This run uses the ASAP7 PDK with modified .lib files. The gates' delay, capacitance and power values were changed, so the results differ from those of the original ASAP7. The other PDK files (.lef, .gds, wire RC) are unchanged.

==> src/rtl/i2s_pkg.sv <==
// Shared types and constants for the I2S receive path.
package i2s_pkg;

    localparam int DATA_W_DEF      = 16;
    localparam int SYNC_STAGES_DEF = 2;

    typedef enum logic [1:0] {
        IDLE,
        DELAY,
        SHIFT,
        PAD
    } rx_state_t;

    localparam logic LR_LEFT  = 1'b0;
    localparam logic LR_RIGHT = 1'b1;

endpackage

==> src/rtl/i2s_sync_edge.sv <==
// Multi-flop synchronizer for one asynchronous pin, with an optional
// registered rising-edge pulse derived from the synchronized level.
module i2s_sync_edge #(
    parameter int SYNC_STAGES = 2,
    parameter bit EDGE_EN     = 1'b0
) (
    input  logic clk_i,
    input  logic rst_i,
    input  logic pin_i,
    output logic level_o,
    output logic rise_o
);

    logic [SYNC_STAGES-1:0] sync_q;

    always_ff @(posedge clk_i) begin
        if (rst_i) begin
            sync_q <= '0;
        end else begin
            sync_q <= {sync_q[SYNC_STAGES-2:0], pin_i};
        end
    end

    assign level_o = sync_q[SYNC_STAGES-1];

    generate
        if (EDGE_EN) begin : g_edge
            logic prev_q;
            logic rise_q;

            always_ff @(posedge clk_i) begin
                if (rst_i) begin
                    prev_q <= 1'b0;
                    rise_q <= 1'b0;
                end else begin
                    prev_q <= sync_q[SYNC_STAGES-1];
                    rise_q <= sync_q[SYNC_STAGES-1] & ~prev_q;
                end
            end

            assign rise_o = rise_q;
        end else begin : g_no_edge
            assign rise_o = 1'b0;
        end
    endgenerate

endmodule

==> src/rtl/i2s_rx.sv <==
// I2S receiver: oversampled pins, MSB-first deserializer, paired L/R output.
// Optional macro I2S_RX_MONO_MIX_EN adds mono_data (floor average of the pair).
module i2s_rx
    import i2s_pkg::*;
#(
    parameter int DATA_W      = DATA_W_DEF,
    parameter int SYNC_STAGES = SYNC_STAGES_DEF
) (
    input  logic              clk,
    input  logic              rst,
    input  logic              sclk_in,
    input  logic              lrclk_in,
    input  logic              sdin_in,
    output logic [DATA_W-1:0] left_data,
    output logic [DATA_W-1:0] right_data,
`ifdef I2S_RX_MONO_MIX_EN
    output logic [DATA_W-1:0] mono_data,
`endif
    output logic              sample_valid,
    output logic              frame_err
);

    localparam int CNT_W = $clog2(DATA_W + 1);

    logic sclk_rise;
    logic lrclk_s;
    logic sdin_s;
    logic sclk_level_unused;
    logic lr_rise_unused;
    logic sd_rise_unused;

    i2s_sync_edge #(.SYNC_STAGES(SYNC_STAGES), .EDGE_EN(1'b1)) u_sync_sclk (
        .clk_i  (clk),
        .rst_i  (rst),
        .pin_i  (sclk_in),
        .level_o(sclk_level_unused),
        .rise_o (sclk_rise)
    );

    i2s_sync_edge #(.SYNC_STAGES(SYNC_STAGES), .EDGE_EN(1'b0)) u_sync_lrclk (
        .clk_i  (clk),
        .rst_i  (rst),
        .pin_i  (lrclk_in),
        .level_o(lrclk_s),
        .rise_o (lr_rise_unused)
    );

    i2s_sync_edge #(.SYNC_STAGES(SYNC_STAGES), .EDGE_EN(1'b0)) u_sync_sdin (
        .clk_i  (clk),
        .rst_i  (rst),
        .pin_i  (sdin_in),
        .level_o(sdin_s),
        .rise_o (sd_rise_unused)
    );

    rx_state_t         state_q, state_d;
    logic              lr_prev_q, lr_prev_d;
    logic              primed_q, primed_d;
    logic              chan_q, chan_d;
    logic              left_ok_q, left_ok_d;
    logic [CNT_W-1:0]  cnt_q, cnt_d;
    logic [DATA_W-2:0] shift_q, shift_d;
    logic [DATA_W-1:0] shadow_q, shadow_d;
    logic [DATA_W-1:0] left_q, left_d;
    logic [DATA_W-1:0] right_q, right_d;
    logic              valid_q, valid_d;
    logic              err_q, err_d;

    logic [DATA_W-1:0] word_c;
    logic              lr_change;
    logic              start_c;
    logic              done_c;

    // The word is assembled straight from the shifter plus the live bit, so
    // the shifter only ever needs to hold DATA_W-1 earlier bits.
    assign word_c    = {shift_q, sdin_s};
    // primed_q stops the first rise after reset being read as an LR edge.
    assign lr_change = primed_q && (lrclk_s != lr_prev_q);

    always_comb begin
        state_d   = state_q;
        lr_prev_d = lr_prev_q;
        primed_d  = primed_q;
        chan_d    = chan_q;
        left_ok_d = left_ok_q;
        cnt_d     = cnt_q;
        shift_d   = shift_q;
        shadow_d  = shadow_q;
        left_d    = left_q;
        right_d   = right_q;
        valid_d   = 1'b0;
        err_d     = 1'b0;
        start_c   = 1'b0;
        done_c    = 1'b0;

        if (sclk_rise) begin
            lr_prev_d = lrclk_s;
            primed_d  = 1'b1;

            // DELAY means the delay slot has been consumed and the MSB is next.
            case (state_q)
                IDLE, PAD: begin
                    start_c = lr_change;
                end
                DELAY, SHIFT: begin
                    if (lr_change) begin
                        err_d     = 1'b1;
                        left_ok_d = 1'b0;
                        start_c   = 1'b1;
                    end else begin
                        shift_d = word_c[DATA_W-2:0];
                        cnt_d   = cnt_q + CNT_W'(1);
                        state_d = SHIFT;
                        if (cnt_q == CNT_W'(DATA_W - 1)) begin
                            done_c  = 1'b1;
                            state_d = PAD;
                        end
                    end
                end
                default: state_d = IDLE;
            endcase

            if (start_c) begin
                state_d = DELAY;
                cnt_d   = '0;
                shift_d = '0;
                chan_d  = lrclk_s;
            end

            if (done_c) begin
                if (chan_q == LR_LEFT) begin
                    shadow_d  = word_c;
                    left_ok_d = 1'b1;
                end else begin
                    if (left_ok_q) begin
                        left_d  = shadow_q;
                        right_d = word_c;
                        valid_d = 1'b1;
                    end
                    left_ok_d = 1'b0;
                end
            end
        end
    end

    always_ff @(posedge clk) begin
        if (rst) begin
            state_q   <= IDLE;
            lr_prev_q <= 1'b0;
            primed_q  <= 1'b0;
            chan_q    <= LR_LEFT;
            left_ok_q <= 1'b0;
            cnt_q     <= '0;
            shift_q   <= '0;
            shadow_q  <= '0;
            left_q    <= '0;
            right_q   <= '0;
            valid_q   <= 1'b0;
            err_q     <= 1'b0;
        end else begin
            state_q   <= state_d;
            lr_prev_q <= lr_prev_d;
            primed_q  <= primed_d;
            chan_q    <= chan_d;
            left_ok_q <= left_ok_d;
            cnt_q     <= cnt_d;
            shift_q   <= shift_d;
            shadow_q  <= shadow_d;
            left_q    <= left_d;
            right_q   <= right_d;
            valid_q   <= valid_d;
            err_q     <= err_d;
        end
    end

    assign left_data    = left_q;
    assign right_data   = right_q;
    assign sample_valid = valid_q;
    assign frame_err    = err_q;

`ifdef I2S_RX_MONO_MIX_EN
    logic [DATA_W-1:0] mono_q, mono_d;
    logic [DATA_W-1:0] mix_c;

    // floor((a+b)/2) == (a>>>1) + (b>>>1) + (a[0] & b[0]); never overflows DATA_W.
    assign mix_c = {shadow_q[DATA_W-1], shadow_q[DATA_W-1:1]}
                 + {word_c[DATA_W-1], word_c[DATA_W-1:1]}
                 + {{(DATA_W-1){1'b0}}, shadow_q[0] & word_c[0]};

    assign mono_d = valid_d ? mix_c : mono_q;

    always_ff @(posedge clk) begin
        if (rst) begin
            mono_q <= '0;
        end else begin
            mono_q <= mono_d;
        end
    end

    assign mono_data = mono_q;
`endif

endmodule
==> config.mk <==
export PLATFORM = asap7
export DESIGN_NAME = i2s_rx
export DESIGN_NICKNAME = d
export VERILOG_FILES = /design/src/rtl/i2s_pkg.sv /design/src/rtl/i2s_sync_edge.sv /design/src/rtl/i2s_rx.sv
export SDC_FILE = /design/constraint.sdc
export NUM_CORES = 1
export LEC_CHECK = 0
export ABC_AREA = 1
export BUFFER_PORTS_ARGS = -buffer_cell BUFx2_ASAP7_75t_R
export CORE_UTILIZATION = 35
export CORNER = TC
export DETAILED_ROUTE_END_ITERATION = 8
export PLACE_DENSITY = 0.56
export SLEW_MARGIN = 20
export SYNTH_ARGS = -nofsm -noshare
export SYNTH_HDL_FRONTEND = slang
export SYNTH_HIERARCHICAL = 1
export SYNTH_MINIMUM_KEEP_SIZE = 0
export SYNTH_SLANG_ARGS = --single-unit
export TC_NLDM_LIB_FILES = /design/modified/asap7sc7p5t_AO_RVT_TT_nldm_211120.lib /design/modified/asap7sc7p5t_INVBUF_RVT_TT_nldm_220122.lib /design/modified/asap7sc7p5t_OA_RVT_TT_nldm_211120.lib /design/modified/asap7sc7p5t_SIMPLE_RVT_TT_nldm_211120.lib /design/modified/asap7sc7p5t_SEQ_RVT_TT_nldm_220123.lib
==> constraint.sdc <==
# times in ps, capacitances in fF
create_clock -name clk -period 550 [get_ports clk]
set_clock_uncertainty 15 [all_clocks]
set_input_delay 110 -clock clk [delete_from_list [all_inputs] [get_ports clk]]
set_output_delay 110 -clock clk [all_outputs]
set_load 5 [all_outputs]
==> asap7_excerpts/config.mk <==
# From asap7/config.mk (excerpt)
# A value set with ?= is a default, which the design's own settings replace.
export DONT_USE_CELLS          = *x1p*_ASAP7* *xp*_ASAP7*
export DONT_USE_CELLS          += SDF* ICG*
export IO_PLACER_H             ?= M4
export IO_PLACER_V             ?= M5
export MIN_ROUTING_LAYER       ?= M2
export MIN_CLK_ROUTING_LAYER   ?= M4
export MAX_ROUTING_LAYER       ?= M7
==> asap7_excerpts/tech.lef <==
# From asap7/lef/asap7_tech_1x_201209.lef (excerpt)
LAYER M1
  TYPE ROUTING ;
  DIRECTION VERTICAL ;
  PITCH 0.036 ;
  WIDTH 0.018 ;
END M1
LAYER M2
  TYPE ROUTING ;
  DIRECTION HORIZONTAL ;
  WIDTH 0.018 ;
  PITCH 0.045 0.036 ;
END M2
LAYER M3
  TYPE ROUTING ;
  DIRECTION VERTICAL ;
  PITCH 0.036 ;
  WIDTH 0.018 ;
END M3
LAYER M4
  TYPE ROUTING ;
  DIRECTION HORIZONTAL ;
  PITCH 0.048 ;
  WIDTH 0.024 ;
END M4
LAYER M5
  TYPE ROUTING ;
  DIRECTION VERTICAL ;
  PITCH 0.048 ;
  WIDTH 0.024 ;
END M5
LAYER M6
  TYPE ROUTING ;
  DIRECTION HORIZONTAL ;
  PITCH 0.064 ;
  WIDTH 0.032 ;
END M6
LAYER M7
  TYPE ROUTING ;
  DIRECTION VERTICAL ;
  PITCH 0.064 ;
  WIDTH 0.032 ;
  TYPE ROUTING ;
  DIRECTION VERTICAL ;
END M7
# From asap7/lef/asap7sc7p5t_28_R_1x_220121a.lef (excerpt)
SITE asap7sc7p5t
  CLASS CORE ;
  SIZE 0.054 BY 0.270 ;
END asap7sc7p5t
==> asap7_excerpts/setRC.tcl <==
# From asap7/setRC.tcl (excerpt)
# kohm/um and fF/um, for estimates until the routed wires are extracted.
set_layer_rc -layer M2 -resistance 4.62311E-02 -capacitance 1.84542E-01
set_layer_rc -layer M3 -resistance 3.63251E-02 -capacitance 1.53955E-01
set_layer_rc -layer M4 -resistance 2.03083E-02 -capacitance 1.89434E-01
set_layer_rc -layer M5 -resistance 1.93005E-02 -capacitance 1.71593E-01
set_layer_rc -layer M6 -resistance 1.18619E-02 -capacitance 1.76146E-01
set_layer_rc -layer M7 -resistance 1.25311E-02 -capacitance 1.47030E-01
set_wire_rc -signal -resistance 3.23151E-02 -capacitance 1.73323E-01
set_wire_rc -clock -resistance 5.13971E-02 -capacitance 1.44549E-01
==> asap7_excerpts/modified/cells.lib <==
/* Modified .lib (not the original ASAP7 values) */
/* Excerpt of the modified library that the flow read. It holds, for a selection of cell families,
   the type with the most total area after synthesis of the first run. It also covers part of the
   worst setup path after synthesis of the first run. Some of that path's arcs have their delay
   table, with only the index points near the path's slews and loads. Where several tables fit an
   arc's edges, the slowest sets its delay; tables that set no delay on this path are left out.
   Further tables are examples, with their first few index points only. All files have the units and
   conditions of the first. Everything else is left out. */
/* /design/modified/asap7sc7p5t_AO_RVT_TT_nldm_211120.lib (modified) */
library (asap7sc7p5t_AO_RVT_TT_nldm_211120) {
  delay_model : table_lookup;
  capacitive_load_unit (1,ff);
  leakage_power_unit : "1pW";
  time_unit : "1ps";
  voltage_unit : "1V";
  input_threshold_pct_fall : 50;
  input_threshold_pct_rise : 50;
  nom_voltage : 0.7;
  output_threshold_pct_fall : 50;
  output_threshold_pct_rise : 50;
  slew_lower_threshold_pct_fall : 10;
  slew_lower_threshold_pct_rise : 10;
  slew_upper_threshold_pct_fall : 90;
  slew_upper_threshold_pct_rise : 90;
  lu_table_template (delay_template_7x7_x1) {
    variable_1 : input_net_transition;
    variable_2 : total_output_net_capacitance;
  }
  power_lut_template (power_template_7x7_x1) {
    variable_1 : input_transition_time;
    variable_2 : total_output_net_capacitance;
  }
  cell (AOI21x1_ASAP7_75t_R) {
    area : 0.11664;
    leakage_power () {
      value : 63.4795;
    }
    pin (Y) {
      direction : output;
      function : "(!A1 * !B) + (!A2 * !B)";
      max_capacitance : 23.04;
      timing () {
        related_pin : "A2";
        timing_sense : negative_unate;
        timing_type : combinational;
        cell_rise (delay_template_7x7_x1) {
          index_1 ("10, 20, 40");
          index_2 ("0.36, 0.72, 1.44");
          values ( \
            "8.5722, 9.76475, 12.1705", \
            "10.474, 11.8577, 14.4225", \
            "13.1664, 14.8482, 17.9391" \
          );
        }
      }
      internal_power () {
        related_pin : "B";
        when : "(!A1 * !A2)";
        rise_power (power_template_7x7_x1) {
          index_1 ("5, 10, 20");
          index_2 ("0.36, 0.72");
          values ( \
            "0.421071, 0.427623", \
            "0.411534, 0.419683", \
            "0.411099, 0.410998" \
          );
        }
      }
    }
    pin (A1) {
      direction : input;
      capacitance : 1.16815;
    }
    pin (A2) {
      direction : input;
      capacitance : 1.01145;
    }
    pin (B) {
      direction : input;
      capacitance : 1.19109;
    }
  }
}
/* /design/modified/asap7sc7p5t_INVBUF_RVT_TT_nldm_220122.lib (modified) */
library (asap7sc7p5t_INVBUF_RVT_TT_nldm_211120) {
  lu_table_template (delay_template_7x7_x1) {
    variable_1 : input_net_transition;
    variable_2 : total_output_net_capacitance;
  }
  cell (BUFx2_ASAP7_75t_R) {
    area : 0.0729;
    leakage_power () {
      value : 96.8625;
    }
    pin (Y) {
      direction : output;
      function : "A";
      max_capacitance : 92.16;
      timing () {
        related_pin : "A";
        timing_sense : positive_unate;
        timing_type : combinational;
        cell_fall (delay_template_7x7_x1) {
          index_1 ("5, 10, 20");
          index_2 ("2.88, 5.76, 11.52");
          values ( \
            "17.6445, 21.96, 29.8961", \
            "19.0443, 23.3602, 31.2968", \
            "21.9917, 26.2527, 34.2729" \
          );
        }
      }
    }
    pin (A) {
      direction : input;
      capacitance : 0.475508;
    }
  }
  cell (INVx1_ASAP7_75t_R) {
    area : 0.04374;
    leakage_power () {
      value : 30.1837;
    }
    pin (Y) {
      direction : output;
      function : "!A";
      max_capacitance : 46.08;
      timing () {
        related_pin : "A";
        timing_sense : negative_unate;
        timing_type : combinational;
        cell_rise (delay_template_7x7_x1) {
          index_1 ("5, 10, 20");
          index_2 ("0.72, 1.44");
          values ( \
            "4.62779, 6.59364", \
            "5.82857, 7.78265", \
            "7.76744, 10.23" \
          );
        }
      }
    }
    pin (A) {
      direction : input;
      capacitance : 0.700519;
    }
  }
}
/* /design/modified/asap7sc7p5t_OA_RVT_TT_nldm_211120.lib (modified) */
library (asap7sc7p5t_OA_RVT_TT_nldm_211120) {
  lu_table_template (delay_template_7x7_x1) {
    variable_1 : input_net_transition;
    variable_2 : total_output_net_capacitance;
  }
  power_lut_template (power_template_7x7_x1) {
    variable_1 : input_transition_time;
    variable_2 : total_output_net_capacitance;
  }
  cell (OAI21x1_ASAP7_75t_R) {
    area : 0.11664;
    leakage_power () {
      value : 102.262;
    }
    pin (Y) {
      direction : output;
      function : "(!A1 * !A2) + (!B)";
      max_capacitance : 46.08;
      timing () {
        related_pin : "A1";
        timing_sense : negative_unate;
        timing_type : combinational;
        cell_rise (delay_template_7x7_x1) {
          index_1 ("5, 10");
          index_2 ("0.72, 1.44");
          values ( \
            "8.57523, 10.9406", \
            "9.83434, 12.2234" \
          );
        }
      }
      internal_power () {
        related_pin : "B";
        when : "(!A1 * A2)";
        rise_power (power_template_7x7_x1) {
          index_1 ("5, 10, 20");
          index_2 ("0.72, 1.44");
          values ( \
            "0.482823, 0.488009", \
            "0.468759, 0.478151", \
            "0.462647, 0.465392" \
          );
        }
      }
    }
    pin (A1) {
      direction : input;
      capacitance : 1.31263;
    }
    pin (A2) {
      direction : input;
      capacitance : 1.12395;
    }
    pin (B) {
      direction : input;
      capacitance : 1.47581;
    }
  }
}
/* /design/modified/asap7sc7p5t_SIMPLE_RVT_TT_nldm_211120.lib (modified) */
library (asap7sc7p5t_SIMPLE_RVT_TT_nldm_211120) {
  lu_table_template (delay_template_7x7_x1) {
    variable_1 : input_net_transition;
    variable_2 : total_output_net_capacitance;
  }
  cell (AND2x2_ASAP7_75t_R) {
    area : 0.08748;
    leakage_power () {
      value : 115.335;
    }
    pin (Y) {
      direction : output;
      function : "(A * B)";
      max_capacitance : 92.16;
      timing () {
        related_pin : "A";
        timing_sense : positive_unate;
        timing_type : combinational;
        cell_rise (delay_template_7x7_x1) {
          index_1 ("5, 10");
          index_2 ("1.44, 2.88, 5.76");
          values ( \
            "17.267, 20.451, 25.983", \
            "18.3433, 21.5178, 27.071" \
          );
        }
      }
    }
    pin (A) {
      direction : input;
      capacitance : 0.473659;
    }
    pin (B) {
      direction : input;
      capacitance : 0.515796;
    }
  }
  cell (NAND2x1_ASAP7_75t_R) {
    area : 0.08748;
    leakage_power () {
      value : 39.2313;
    }
    pin (Y) {
      direction : output;
      function : "(!A) + (!B)";
      max_capacitance : 46.08;
      timing () {
        related_pin : "A";
        timing_sense : negative_unate;
        timing_type : combinational;
        cell_rise (delay_template_7x7_x1) {
          index_1 ("5, 10");
          index_2 ("0.72, 1.44");
          values ( \
            "11.8299, 15.2091", \
            "13.7854, 17.2756" \
          );
        }
      }
    }
    pin (A) {
      direction : input;
      capacitance : 1.30704;
    }
    pin (B) {
      direction : input;
      capacitance : 1.30724;
    }
  }
  cell (NOR2x2_ASAP7_75t_R) {
    area : 0.1458;
    leakage_power () {
      value : 80.4217;
    }
    pin (Y) {
      direction : output;
      function : "(!A * !B)";
      max_capacitance : 92.16;
      timing () {
        related_pin : "A";
        timing_sense : negative_unate;
        timing_type : combinational;
        cell_rise (delay_template_7x7_x1) {
          index_1 ("5, 10");
          index_2 ("1.44, 2.88");
          values ( \
            "11.4039, 14.9015", \
            "13.2276, 16.7479" \
          );
        }
      }
    }
    pin (A) {
      direction : input;
      capacitance : 1.79563;
    }
    pin (B) {
      direction : input;
      capacitance : 1.90727;
    }
  }
  cell (OR2x2_ASAP7_75t_R) {
    area : 0.08748;
    pin (Y) {
      direction : output;
      function : "(A) + (B)";
      max_capacitance : 92.16;
      timing () {
        related_pin : "A";
        timing_sense : positive_unate;
        timing_type : combinational;
        cell_fall (delay_template_7x7_x1) {
          index_1 ("10, 20");
          index_2 ("1.44, 2.88");
          values ( \
            "17.2665, 19.663", \
            "19.0886, 21.4865" \
          );
        }
      }
    }
    pin (A) {
      direction : input;
      capacitance : 0.430709;
    }
    pin (B) {
      direction : input;
      capacitance : 0.442649;
    }
  }
  cell (OR4x1_ASAP7_75t_R) {
    area : 0.10206;
    leakage_power () {
      value : 63.9554;
    }
    pin (Y) {
      direction : output;
      function : "(A) + (B) + (C) + (D)";
      max_capacitance : 46.08;
      timing () {
        related_pin : "A";
        timing_sense : positive_unate;
        timing_type : combinational;
        cell_fall (delay_template_7x7_x1) {
          index_1 ("20, 40");
          index_2 ("0.72, 1.44");
          values ( \
            "24.4122, 27.2673", \
            "28.425, 31.2599" \
          );
        }
      }
    }
    pin (A) {
      direction : input;
      capacitance : 0.506749;
    }
    pin (B) {
      direction : input;
      capacitance : 0.469077;
    }
    pin (C) {
      direction : input;
      capacitance : 0.46561;
    }
    pin (D) {
      direction : input;
      capacitance : 0.482147;
    }
  }
  cell (TIELOx1_ASAP7_75t_R) {
    area : 0.04374;
    leakage_power () {
      value : 0.960242;
    }
    pin (L) {
      direction : output;
      function : "0";
    }
  }
  cell (XNOR2x1_ASAP7_75t_R) {
    area : 0.17496;
    leakage_power () {
      value : 116.174;
    }
    pin (Y) {
      direction : output;
      function : "(A * B) + (!A * !B)";
      max_capacitance : 46.08;
      timing () {
        related_pin : "A";
        timing_sense : positive_unate;
        timing_type : combinational;
        when : "B";
        cell_fall (delay_template_7x7_x1) {
          index_1 ("20, 40");
          index_2 ("0.72, 1.44");
          values ( \
            "17.4512, 19.2103", \
            "21.5458, 23.2982" \
          );
        }
      }
    }
    pin (A) {
      direction : input;
      capacitance : 1.32202;
    }
    pin (B) {
      direction : input;
      capacitance : 1.31922;
    }
  }
}
/* /design/modified/asap7sc7p5t_SEQ_RVT_TT_nldm_220123.lib (modified) */
library (asap7sc7p5t_SEQ_RVT_TT_nldm_220123) {
  lu_table_template (delay_template_7x7) {
    variable_1 : input_net_transition;
    variable_2 : total_output_net_capacitance;
  }
  power_lut_template (passive_power_template_7x1) {
    variable_1 : input_transition_time;
  }
  cell (DFFHQNx1_ASAP7_75t_R) {
    area : 0.2916;
    leakage_power () {
      value : 101.084;
    }
    pin (QN) {
      direction : output;
      function : "IQN";
      max_capacitance : 46.08;
      timing () {
        related_pin : "CLK";
        timing_sense : non_unate;
        timing_type : rising_edge;
        cell_fall (delay_template_7x7) {
          index_1 ("5, 10, 20");
          index_2 ("1.44, 2.88, 5.76");
          values ( \
            "39.997, 46.5665, 56.3832", \
            "41.3695, 47.9396, 57.7567", \
            "43.9551, 50.5239, 60.3434" \
          );
        }
      }
    }
    pin (CLK) {
      direction : input;
      capacitance : 0.446252;
      internal_power () {
        when : "(!D * !QN)";
        fall_power (passive_power_template_7x1) {
          index_1 ("5, 10");
          values ( \
            "0.80911, 0.804271" \
          );
        }
      }
    }
    pin (D) {
      direction : input;
      capacitance : 0.525293;
    }
    ff (IQN,IQNN) {
      clocked_on : "CLK";
      next_state : "!D";
    }
  }
}
Results with the modified .lib:
# [Yosys cells after proc, flatten, opt, wreduce, memory -nomap -nowiden]
# Index checks and enable logic that the tools add are counted.
[word_totals] ff_bits=84 out_inout_bits=34 elab_cells=66
[classes] n_addsub=1 n_eq_ne=6 muxes=22 bitwise_logic=6 n_reduce_logical=14
[op_table] op="two-way mux 15 bit" n=3
[op_table] op="two-way mux 5 bit" n=3
[op_table] op="two-way mux 1 bit" n=12
[op_table] op="AND reduction 3 bit" n=3
[op_table] op="two-way mux 2 bit" n=3
[op_table] op="nonzero test 2 bit" n=3
[op_table] op="adder 5 x 1 -> 5 bit, second input constant" n=1
[op_table] op="equality test 5 x 4 -> 1 bit, second input constant" n=1
[op_table] op="NOT 1 bit" n=5
[op_table] op="equality test 2 bit, second input constant" n=2
[op_table] op="AND reduction 4 bit" n=1
[op_table] op="OR reduction 2 bit" n=2
[op_table] op="OR reduction 4 bit" n=1
[op_table] op="OR reduction 3 bit" n=1
[op_table] op="equality test 2 x 1 -> 1 bit, second input constant" n=1
[op_table] op="zero test 2 bit" n=1
[op_table] op="inequality test 2 x 1 -> 1 bit, second input constant" n=1
[op_table] op="one-hot mux 1 bit (2 select lines)" n=1
[op_table] op="AND reduction 2 bit" n=1
[op_table] op="AND 1 bit" n=1
[op_table] op="logical AND 1 bit" n=1
[op_table] op="inequality test 1 bit" n=1

# [Logic depth before layout (Yosys ltp)]
# Gate-level depths: netlist of the first run.
[logic_depth] word_depth=7 depth_mapped=10 ltp_nobuf=8

# [Hierarchy]
# The synthesis of the first run kept the hierarchy.
[by_module_without_submodules] module="i2s_rx" instances=1 cells_each=422 area_each_um2=54.267
[by_module_without_submodules] module="i2s_sync_edge at u_sync_lrclk ..." instances=2 cells_each=8 area_each_um2=1.079
[by_module_without_submodules] module="i2s_sync_edge at u_sync_sclk" instances=1 cells_each=11 area_each_um2=1.822

# [Worst setup path before layout of the first run]
# Ideal clock, no wire load.
[synth_timing] path_type="reg-to-reg" start="reg state_q[0]" end="reg left_q[10] (netlist: left_data[10])" setup_ps=16.6 arrival_ps=192.6 required_ps=518.4 path_slack_ps=325.8 path_stages_with_launch=9 n_path_buf=3 period_less_slack_ps=224.2 cell_sequence="DFFHQNx1 -> XNOR2x1 -> OR2x2 -> BUFx2 -> OR2x2 -> BUFx2 -> BUFx2 -> OR4x1 -> AOI21x1"
[synth_via] elab_chain_len=5 elab_cells_between_ends=6
[synth_rtl] element="start: declaration" line_no="i2s_rx.sv:56" text="rx_state_t state_q, state_d;"
[synth_rtl] element="start signal: assignment" line_no="i2s_rx.sv:161" text="state_q <= state_d;"
[synth_rtl] element="equality test 2 x 1 -> 1 bit or equality test 2 bit (tied branches)" line_no="i2s_rx.sv:101" text="case (state_q)"
[synth_rtl] element="OR reduction 2 bit *" line_no="i2s_rx.sv:101"
[synth_rtl] element="two-way mux 1 bit *" line_no="i2s_rx.sv:101"
[synth_rtl] element="two-way mux 1 bit *" line_no="i2s_rx.sv:96" text="if (sclk_rise) begin"
[synth_rtl] element="AND reduction 4 bit (no line) *"
[synth_rtl] element="end signal: assignment" line_no="i2s_rx.sv:169" text="left_q <= left_d;"
[synth_rtl] element="end: declaration" line_no="i2s_rx.sv:64" text="logic [DATA_W-1:0] left_q, left_d;"
# Mark *: on every way between the ends. The rest lies on a longest branch, timed or not. The select of a mux whose other input is x is not followed.
# A chain may end at the register's enable or synchronous reset.

# [Worst setup path in the final report of the first run]
[layout_timing] start="reg u_sync_lrclk.sync_q[1]" end="reg right_q[0] (netlist: right_data[0])"
[layout_via] elab_chain_len=6
[layout_rtl] element="start: declaration" line_no="i2s_sync_edge.sv:14" text="logic [SYNC_STAGES-1:0] sync_q;"
[layout_rtl] element="start signal: assignment" line_no="i2s_sync_edge.sv:20" text="sync_q <= {sync_q[SYNC_STAGES-2:0], pin_i};"
[layout_rtl] element="inequality test 1 bit" line_no="i2s_rx.sv:78" text="assign lr_change = primed_q && (lrclk_s != lr_prev_q);"
[layout_rtl] element="logical AND 1 bit" line_no="i2s_rx.sv:78"
[layout_rtl] element="two-way mux 1 bit" line_no="i2s_rx.sv:106" text="if (lr_change) begin"
[layout_rtl] element="two-way mux 1 bit" line_no="i2s_rx.sv:101"
[layout_rtl] element="two-way mux 1 bit" line_no="i2s_rx.sv:96"
[layout_rtl] element="AND reduction 4 bit (no line)"
[layout_rtl] element="end signal: assignment" line_no="i2s_rx.sv:170" text="right_q <= right_d;"
[layout_rtl] element="end: declaration" line_no="i2s_rx.sv:65" text="logic [DATA_W-1:0] right_q, right_d;"
# No other way between the ends. The select of a mux whose other input is x is not followed.

# [Use of the excerpt's cells after synthesis of the first run]
[synth_cells_by_type] lib_cell="DFFHQNx1" n=84 total_area_um2=24.494
[synth_cells_by_type] lib_cell="AOI21x1" n=75 total_area_um2=8.748
[synth_cells_by_type] lib_cell="OAI21x1" n=50 total_area_um2=5.832
[synth_cells_by_type] lib_cell="OR4x1" n=48 total_area_um2=4.899
[synth_cells_by_type] lib_cell="INVx1" n=68 total_area_um2=2.974
[synth_cells_by_type] lib_cell="BUFx2" n=35 total_area_um2=2.552
[synth_cells_by_type] lib_cell="OR2x2" n=8 total_area_um2=0.700
[synth_cells_by_type] lib_cell="NOR2x2" n=4 total_area_um2=0.583
[synth_cells_by_type] lib_cell="AND2x2" n=3 total_area_um2=0.262
[synth_cells_by_type] lib_cell="XNOR2x1" n=1 total_area_um2=0.175
[synth_cells_by_type] lib_cell="NAND2x1" n=1 total_area_um2=0.087
[synth_cells_by_type] lib_cell="TIELOx1" n=2 total_area_um2=0.087
[synth_cells_by_type] lib_cell="other types (15)" n=70 total_area_um2=6.853
[synth_cells_by_type] lib_cell="all cells" n=449 total_area_um2=58.247

# [Cell delays on the worst setup path before layout of the first run]
# Ideal clock, no wire load.
[synth_path_start] path_type="reg-to-reg" launch_clk_at_ps=0.0
[synth_path_arcs] lib_cell="DFFHQNx1" arc="CLK->QN" edges="rise->fall" input_transition_ps=0.0 fanout=2 load_cap_fF=1.79 cell_delay_ps=40.2
[synth_path_arcs] lib_cell="XNOR2x1" arc="A->Y" edges="fall->fall" input_transition_ps=21.6 fanout=1 load_cap_fF=0.44 cell_delay_ps=17.1
[synth_path_arcs] lib_cell="OR2x2" arc="B->Y" edges="fall->fall" input_transition_ps=8.5 fanout=2 load_cap_fF=0.95 cell_delay_ps=15.8
[synth_path_arcs] lib_cell="BUFx2" arc="A->Y" edges="fall->fall" input_transition_ps=6.7 fanout=10 load_cap_fF=5.62 cell_delay_ps=22.2
[synth_path_arcs] lib_cell="OR2x2" arc="A->Y" edges="fall->fall" input_transition_ps=19.0 fanout=1 load_cap_fF=0.48 cell_delay_ps=17.3
[synth_path_arcs] lib_cell="BUFx2" arc="A->Y" edges="fall->fall" input_transition_ps=5.6 fanout=8 load_cap_fF=3.89 cell_delay_ps=19.3
[synth_path_arcs] lib_cell="BUFx2" arc="A->Y" edges="fall->fall" input_transition_ps=14.4 fanout=10 load_cap_fF=6.39 cell_delay_ps=25.5
[synth_path_arcs] lib_cell="OR4x1" arc="A->Y" edges="fall->fall" input_transition_ps=21.1 fanout=1 load_cap_fF=1.01 cell_delay_ps=25.8
[synth_path_arcs] lib_cell="AOI21x1" arc="A2->Y" edges="fall->rise" input_transition_ps=11.3 fanout=1 load_cap_fF=0.53 cell_delay_ps=9.4
[synth_capture] arrival_ps=192.6 required_ps=518.4 path_slack_ps=325.8

Results with the modified .lib:
==> impl_metrics.py, run 1 <==
metrics = {
    "layout": {
        "final_cell_mix": "DFFHQNx1 (84), AOI21x1 (75), INVx1 (68)",
        "final_common_cell": "DFFHQNx1",
        "antenna_cells": 0,
        "nets": 459,
        "drive_above_1_share": 0.1707,
        "area_growth_pct": 6.349,
    },
    "sta": {
        "rsz0062_at_grt": "no",
        "setup_viol": 0,
        "fmax_mhz": 3222,
        "slew_headroom": 0.2974,
        "final.setup.tns_ps": 0,
        "hold_violations": 0,
        "timing.final.crit_share": 0.5643,
        "worstMarginPinSlew_ps": 224.8,
        "fin_hold_ws_ps": 26.81,
        "post-route-min-period_ps": 310.3,
        "slew_viol_final": 0,
    },
    "job": {
        "cap_violations": 0,
    },
    "power_and_ir_drop": {
        "p_int_w": 0.0003187,
        "power_per_cell_area_nw_per_um2": 6163,
        "power_leakage_nw": 32.09,
        "switching_share": 0.1631,
        "combPwrFrac": 0.025,
        "p_sw_w": 0.00006211,
        "irDropWorstVdd_mv": 1.427,
        "clkPwrFrac": 0.304,
        "seqPwrFrac": 0.672,
    },
    "worst_setup_path": {
        "required_ps": 573,
        "cp.buffers_inverters": 3,
        "path_cells": "INVx1 -> INVx1 -> OR2x2 -> AOI21x1 -> OR3x1 -> BUFx3 -> OAI21x1 -> AOI21x1",
        "critPathLaunchType": "register",
        "worstPathMaxFanout": 49,
        "critPathMaxStageDelay_ps": 65,
        "crit_family": "compound AO/OA/AOI/OAI gates",
        "cp_slowest_cell": "BUFx3",
        "cp-end-kind": "register",
        "worstSetupPathType": "reg -> reg",
        "cp_data_arrival_time_ps": 333,
    },
    "synthesis": {
        "synth_area_um2": 58.10,
        "synth.avg_cell_area_um2": 0.1300,
        "ys.warnings.count": 35,
        "syn_inst": 447,
    },
    "cts": {
        "htree_levels": 3,
        "clkTransAtPathRegs_ps": 19,
        "holdBufCountCts": 0,
        "clkLatencyLatePin_ps": 50,
        "cts_inserted_buffers": 9,
        "cts_setup_buffers": 0,
        "cts_tree": "done",
        "clk_path_buf_depth": 2,
        "post_cts_resized": 0,
        "clock_sinks": 84,
        "clk_root_buffer_cell": "BUFx4",
    },
    "hold_path": {
        "hp-class": "reg -> reg",
    },
    "detailed_routing": {
        "ant_nets": 0,
        "vias": 3647,
        "post-route-drc-count": 0,
        "avgRoutedWirePerCell_um": 1.771,
        "totalWireLength_um": 976,
        "m3_length_um": 487,
        "first_iter_violations": 36,
        "drtPass1Iterations": 3,
        "vias_per_cell": 6.619,
        "wl_m2_um": 397,
        "wl_m4_um": 55,
    },
    "floorplanning": {
        "row_count": 47,
        "coreArea_um2": 163.1,
        "initial_utilization": 0.3562,
        "io_pins": 39,
        "dieArea_um2": 221.5,
        "die_w_um": 14.88,
        "die_y_um": 14.88,
    },
    "place": {
        "gp_congestion": 0.5154,
        "dp_hpwl_um": 603.3,
        "io_buffers": 38,
    },
    "global_route": {
        "grt_pass1_vias": 3481,
        "grt_usage": 0.05633,
        "grt_max_degree": 66,
        "overflow": 0,
        "grt_pass1_wl_um": 1634,
    },
    "run_status": {
        "status": "finished, final reports clean",
    },
}
layout make-up:
cell class | instances | area, um2
Multi-Input combinational cell | 246 | 26.43
Inverter | 70 | 3.120
Clock inverter | 3 | 0.1895
Clock buffer | 11 | 1.064
Tap cell | 94 | 2.741
Sequential cell | 84 | 24.49
Fill cell | 823 | 101.3
Timing Repair Buffer | 43 | 3.747
through the flow:
stage | total power, W | utilization | instance area, um2 | instances | worst slack, ps
after global routing | 0.0003891 | 0.3789 | 61.79 | 551 | 235.1
after CTS | 0.0003840 | 0.3749 | 61.15 | 549 | 247.2
after detailed placement | 0.0002752 | 0.3672 | 59.89 | 535 | 247.8
after global placement | 0.0002752 | 0.3672 | 59.89 | 535 | 252.5
final | 0.0003808 | 0.3789 | 61.79 | 551 | 239.7
after floorplan | 0.0002740 | - | 58.01 | 445 | 325.8
worst reg2reg max path, stage delays in order, from the launching register on:
cell and delay [ps]:
DFFHQNx1 40, INVx1 11, INVx1 6, OR2x2 16, AOI21x1 55, OR3x1 27, BUFx3 65, OAI21x1 52
AOI21x1 12
sequential cells by signal (all words and copies together), names as in the netlist:
name and flops:
left_data 16, right_data 16, shadow_q 16, shift_q 15
cnt_q 5, state_q 2, u_sync_lrclk/sync_q 2, u_sync_sclk/sync_q 2
u_sync_sdin/sync_q 2, chan_q 1, frame_err 1, left_ok_q 1
lr_prev_q 1, primed_q 1, sample_valid 1, u_sync_sclk/g_edge.prev_q 1
u_sync_sclk/rise_o 1
worst paths after layout:
path / depth (start not counted) / slack (ps) / from / endpoint
hold reg to reg: 1 / 27 / u_sync_sclk/sync_q[0] / u_sync_sclk/sync_q[1]
setup / recovery: 8 / 240 / u_sync_lrclk/sync_q[1] / right_data[0]
setup reg to reg: 8 / 240 / u_sync_lrclk/sync_q[1] / right_data[0]
hold / removal: 1 / 27 / u_sync_sclk/sync_q[0] / u_sync_sclk/sync_q[1]
metal layers:
layer	GRT usage	up-vias	share of wire
M1	-	1511	-
M2	0.1219	1970	0.41
M3	0.1120	131	0.50
M4	0.01710	35	0.056
M5	0.02385	0	0.036
M6	0	0	0
M7	0	-	0
power groups by stage:
stage	Clock [W]	Combinational, W	Sequential [W]
final	0.000116	0.00000936	0.000256
after global routing	0.000124	0.00000987	0.000255
after CTS	0.000119	0.00000950	0.000256
after detailed placement	0	0.00000949	0.000266
after global placement	0	0.00000946	0.000266
after floorplan	0	0.00000828	0.000266
Note: power is estimated with default switching activity, not from simulation.
==> run 2, diff against run 1 <==
PLACE_DENSITY = 0.57   (was 0.56)
clock period = 280 ps   (was 550 ps; I/O delays follow)
Results with the modified .lib:
==> impl_metrics.py, run 2 (same netlist as run 1, synthesis figures left out) <==
metrics = {
    "power_and_ir_drop": {
        "clkPwrFrac": 0.334,
        "seqPwrFrac": 0.641,
        "switching_share": 0.1637,
        "irDropWorstVdd_mv": 2.914,
        "power_per_cell_area_nw_per_um2": 12490,
        "p_int_w": 0.0006551,
        "power_leakage_nw": 33.07,
        "p_sw_w": 0.0001283,
        "combPwrFrac": 0.025,
    },
    "job": {
        "cap_violations": 0,
    },
    "detailed_routing": {
        "m3_length_um": 496,
        "post-route-drc-count": 0,
        "wl_m2_um": 406,
        "ant_nets": 0,
        "vias_per_cell": 6.545,
        "first_iter_violations": 87,
        "vias": 3685,
        "top_layer_used": "M5",
        "drtPass1Iterations": 2,
        "avgRoutedWirePerCell_um": 1.748,
        "wl_m4_um": 52,
        "totalWireLength_um": 984,
    },
    "sta": {
        "slew_viol_final": 0,
        "fmax_mhz": 4183,
        "worstMarginPinSlew_ps": 141.2,
        "timing.final.crit_share": 0.8539,
        "post-route-min-period_ps": 239.1,
        "fin_hold_ws_ps": 3.743,
        "setup_ws_ps": 40.92,
        "final.setup.tns_ps": 0,
        "slew_headroom": 0.5587,
        "hold_violations": 0,
        "rsz0062_at_grt": "no",
        "setup_viol": 0,
    },
    "layout": {
        "drive_above_1_share": 0.1919,
        "area_growth_pct": 7.980,
        "final_cell_mix": "DFFHQNx1 (84), AOI21x1 (75), INVx1 (68)",
        "final_cell_area_um2": 62.74,
        "final_cells": 563,
        "fillers": 811,
        "antenna_cells": 0,
        "final_common_cell": "DFFHQNx1",
        "nets": 469,
    },
    "cts": {
        "cts_inserted_buffers": 9,
        "clk_path_buf_depth": 2,
        "htree_levels": 3,
        "clkLatencyLatePin_ps": 50,
        "holdBufCountCts": 0,
        "cts_tree": "done",
        "post_cts_resized": 0,
        "clock_sinks": 84,
        "clkTransAtPathRegs_ps": 20,
        "clk_root_buffer_cell": "BUFx4",
        "cts_setup_buffers": 0,
    },
    "worst_setup_path": {
        "cp_data_arrival_time_ps": 269,
        "worstPathMaxFanout": 25,
        "critPathLaunchType": "register",
        "worstSetupPathType": "reg -> reg",
        "reg2reg_depth": 6,
        "ff2ff_setup_slack_ps": 41,
        "required_ps": 310,
        "timing.rr.end": "left_data[13]",
        "cp-end-kind": "register",
        "r2r_start": "cnt_q[0]",
    },
    "global_route": {
        "grt_pass1_wl_um": 1656,
        "grt_pass1_vias": 3492,
        "grt_max_degree": 47,
        "overflow": 0,
        "grt_usage": 0.05723,
    },
    "place": {
        "pre_cts_slack_ps": 48.29,
        "dpl_cell_area_um2": 61.18,
        "dp_cells": 547,
        "gp_congestion": 0.5146,
        "dp_hpwl_um": 667,
        "io_buffers": 38,
    },
    "run_status": {
        "status": "finished, final reports clean",
    },
    "floorplanning": {
        "initial_utilization": 0.3562,
        "row_count": 47,
        "dieArea_um2": 221.5,
        "coreArea_um2": 163.1,
        "io_pins": 39,
        "die_w_um": 14.88,
        "die_y_um": 14.88,
    },
    "hold_path": {
        "holdPathEnd": "state_q[1]",
        "hp-class": "in -> reg",
        "min-delay-start": "rst",
        "min_delay_path_depth": 2,
    },
}
-- run 2: cell count changes in the layout (fill, tap and decap cells not counted), sizes merged --
cell | previous run | this run
BUF | 54 | 66
-- run 2: power groups by stage --
| stage | Clock, W | Combinational [W] | Sequential (W) |
|---|---|---|---|
| global placement | 0 | 0.0000195 | 0.000522 |
| global route | 0.000278 | 0.0000203 | 0.000501 |
| finish | 0.000262 | 0.0000194 | 0.000502 |
| detailed placement | 0 | 0.0000196 | 0.000522 |
| CTS | 0.000267 | 0.0000196 | 0.000502 |
| floorplan | 0 | 0.0000162 | 0.000522 |
-- run 2: worst max-delay path by stage --
stage	from	endpoint	slack, ps	depth (start not counted)
floorplan	state_q[0]	left_data[10]	56	8
global placement	u_sync_sclk/rise_o	right_data[6]	50	7
detailed placement	u_sync_lrclk/sync_q[1]	state_q[0]	48	7
CTS	cnt_q[0]	left_data[13]	44	6
global route	cnt_q[0]	right_data[10]	33	6
finish	cnt_q[0]	left_data[13]	41	6
-- run 2: through the flow --
step | util | total power (W)
3_3_place_gp | 0.3751 | 0.0005414
2_1_floorplan | - | 0.0005381
4_1_cts | 0.3847 | 0.0007881
5_1_grt | 0.3847 | 0.0007992
3_5_place_dp | 0.3751 | 0.0005415
6_report | 0.3847 | 0.0007834
-- run 2: layer usage --
| layer | global-route usage | vias up |
|---|---|---|
| M3 | 0.1139 | 121 |
| M2 | 0.1258 | 1996 |
| M6 | 0 | 0 |
| M1 | - | 1532 |
| M7 | 0 | - |
| M5 | 0.02036 | 0 |
| M4 | 0.01868 | 36 |
-- run 2: layout make-up --
| type | instances | area, um2 | area share |
|---|---|---|---|
| multi-input combinational | 246 | 26.43 | 0.4213 |
| sequential | 84 | 24.49 | 0.3904 |
| clock buffer | 13 | 1.341 | 0.02138 |
| clock inverter | 3 | 0.2187 | 0.003486 |
| timing repair buffer | 53 | 4.389 | 0.06995 |
| tap | 94 | 2.741 | 0.04369 |
| inverter | 70 | 3.120 | 0.04973 |
-- run 2: critical path, stage by stage, from the launching register on --
cell and delay (ps):
DFFHQNx1 51, OR2x2 25, OR3x1 41, OR3x1 34, BUFx6f 29, OAI21x1 18
AOI21x1 12
==> run 3, diff against run 2 <==
CTS_BUF_LIST = BUFx2_ASAP7_75t_R BUFx4_ASAP7_75t_R BUFx8_ASAP7_75t_R   (was not set)
Results with the modified .lib:
==> impl_metrics.py, run 3 (same netlist as run 1, synthesis figures left out) <==
metrics = {
    "place": {
        "dp_hpwl_um": 667,
        "dp_cells": 547,
        "gp_congestion": 0.5146,
        "io_buffers": 38,
    },
    "power_and_ir_drop": {
        "power_per_cell_area_nw_per_um2": 12890,
        "irDropWorstVdd_mv": 2.937,
        "power_leakage_nw": 33.29,
    },
    "sta": {
        "timing.final.crit_share": 0.8532,
        "final.setup.tns_ps": 0,
        "slew_headroom": 0.5588,
        "setup_viol": 0,
        "post-route-min-period_ps": 238.9,
        "fmax_mhz": 4186,
        "hold_violations": 0,
        "worstMarginPinSlew_ps": 141.2,
        "slew_viol_final": 0,
        "rsz0062_at_grt": "no",
    },
    "worst_setup_path": {
        "worstPathMaxFanout": 25,
        "worstSetupPathType": "reg -> reg",
        "cp-end-kind": "register",
        "critPathMaxStageDelay_ps": 51,
        "cp_data_arrival_time_ps": 268,
        "required_ps": 310,
        "path_cells": "OR2x2 -> OR3x1 -> OR3x1 -> BUFx6f -> OAI21x1 -> AOI21x1",
        "critPathLaunchType": "register",
        "cpMostUsedCell": "OR3x1",
        "cp_slowest_cell": "DFFHQNx1",
    },
    "cts": {
        "clk_path_buf_depth": 2,
        "cts_setup_buffers": 0,
        "clock_sinks": 84,
        "holdBufCountCts": 0,
        "clkLatencyLatePin_ps": 50,
        "cts_inserted_buffers": 9,
        "post_cts_resized": 0,
        "clkTransAtPathRegs_ps": 19,
        "clk_root_buffer_cell": "BUFx4",
        "cts_tree": "done",
        "htree_levels": 3,
    },
    "floorplanning": {
        "row_count": 47,
        "dieArea_um2": 221.5,
        "initial_utilization": 0.3562,
        "die_w_um": 14.88,
        "io_pins": 39,
        "coreArea_um2": 163.1,
        "die_y_um": 14.88,
    },
    "job": {
        "cap_violations": 0,
    },
    "layout": {
        "final_cells": 563,
        "drive_above_1_share": 0.1919,
        "antenna_cells": 0,
        "final_common_cell": "DFFHQNx1",
        "final_cell_mix": "DFFHQNx1 (84), AOI21x1 (75), INVx1 (68)",
        "nets": 469,
        "fillers": 809,
        "area_growth_pct": 8.282,
    },
    "detailed_routing": {
        "avgRoutedWirePerCell_um": 1.748,
        "post-route-drc-count": 0,
        "vias": 3685,
        "vias_per_cell": 6.545,
        "totalWireLength_um": 984,
        "drtPass1Iterations": 2,
        "first_iter_violations": 87,
        "ant_nets": 0,
    },
    "global_route": {
        "grt_pass1_wl_um": 1656,
        "grt_max_degree": 47,
        "overflow": 0,
        "grt_usage": 0.05723,
        "grt_pass1_vias": 3492,
    },
    "hold_path": {
        "hp-class": "in -> reg",
    },
    "run_status": {
        "status": "finished, final reports clean",
    },
}
-- run 3: worst paths after layout --
path	end	cells past startpoint	from	slack (ps)
worst max-delay path	left_data[13]	6	cnt_q[0]	41
worst min-delay path	state_q[1]	2	rst	4
worst max register to register	left_data[13]	6	cnt_q[0]	41
worst min register to register	u_sync_sclk/sync_q[1]	1	u_sync_sclk/sync_q[0]	28
-- run 3: where the power goes --
part	internal, W	switching [W]
clock network	0.000175	0.000114
logic	0.00000685	0.0000125
registers	0.000501	0.00000105
-- run 3: through the flow --
step | util | hold WS, ps | total power, W | setup slack [ps] | instance area [um2]
2_1_floorplan | - | 25.97 | 0.0005381 | 55.83 | 58.01
3_5_place_dp | 0.3751 | 27.75 | 0.0005415 | 48.29 | 61.18
3_3_place_gp | 0.3751 | 27.47 | 0.0005414 | 49.87 | 61.18
5_1_grt | 0.3858 | 0.5514 | 0.0008267 | 32.81 | 62.91
6_report | 0.3858 | 3.926 | 0.0008109 | 41.11 | 62.91
4_1_cts | 0.3858 | 1.417 | 0.0008156 | 44.17 | 62.91
-- run 3: final cells by class --
cell class / instances / area (um2) / area share
Inverter: 70 / 3.120 / 0.04959
Multi-Input combinational cell: 246 / 26.43 / 0.4202
Clock buffer: 13 / 1.516 / 0.02410
Tap cell: 94 / 2.741 / 0.04357
Clock inverter: 3 / 0.2187 / 0.003476
Sequential cell: 84 / 24.49 / 0.3893
Timing Repair Buffer: 53 / 4.389 / 0.06976
-- run 3: per-layer routing --
metal,GRT usage,wire length (um)
M3,0.1139,496
M7,0,0
M5,0.02036,29
M2,0.1258,406
M4,0.01868,52
M6,0,0
-- run 3: worst max-delay path, delay by kind of cell, from the launching register on --
| kind | cells | cell delay (ps) |
|---|---|---|
| and+or+nand+nor | 3 | 100 |
| DFF | 1 | 51 |
| AOI/OAI and AO/OA | 2 | 29 |
| buffers and inverters | 1 | 29 |
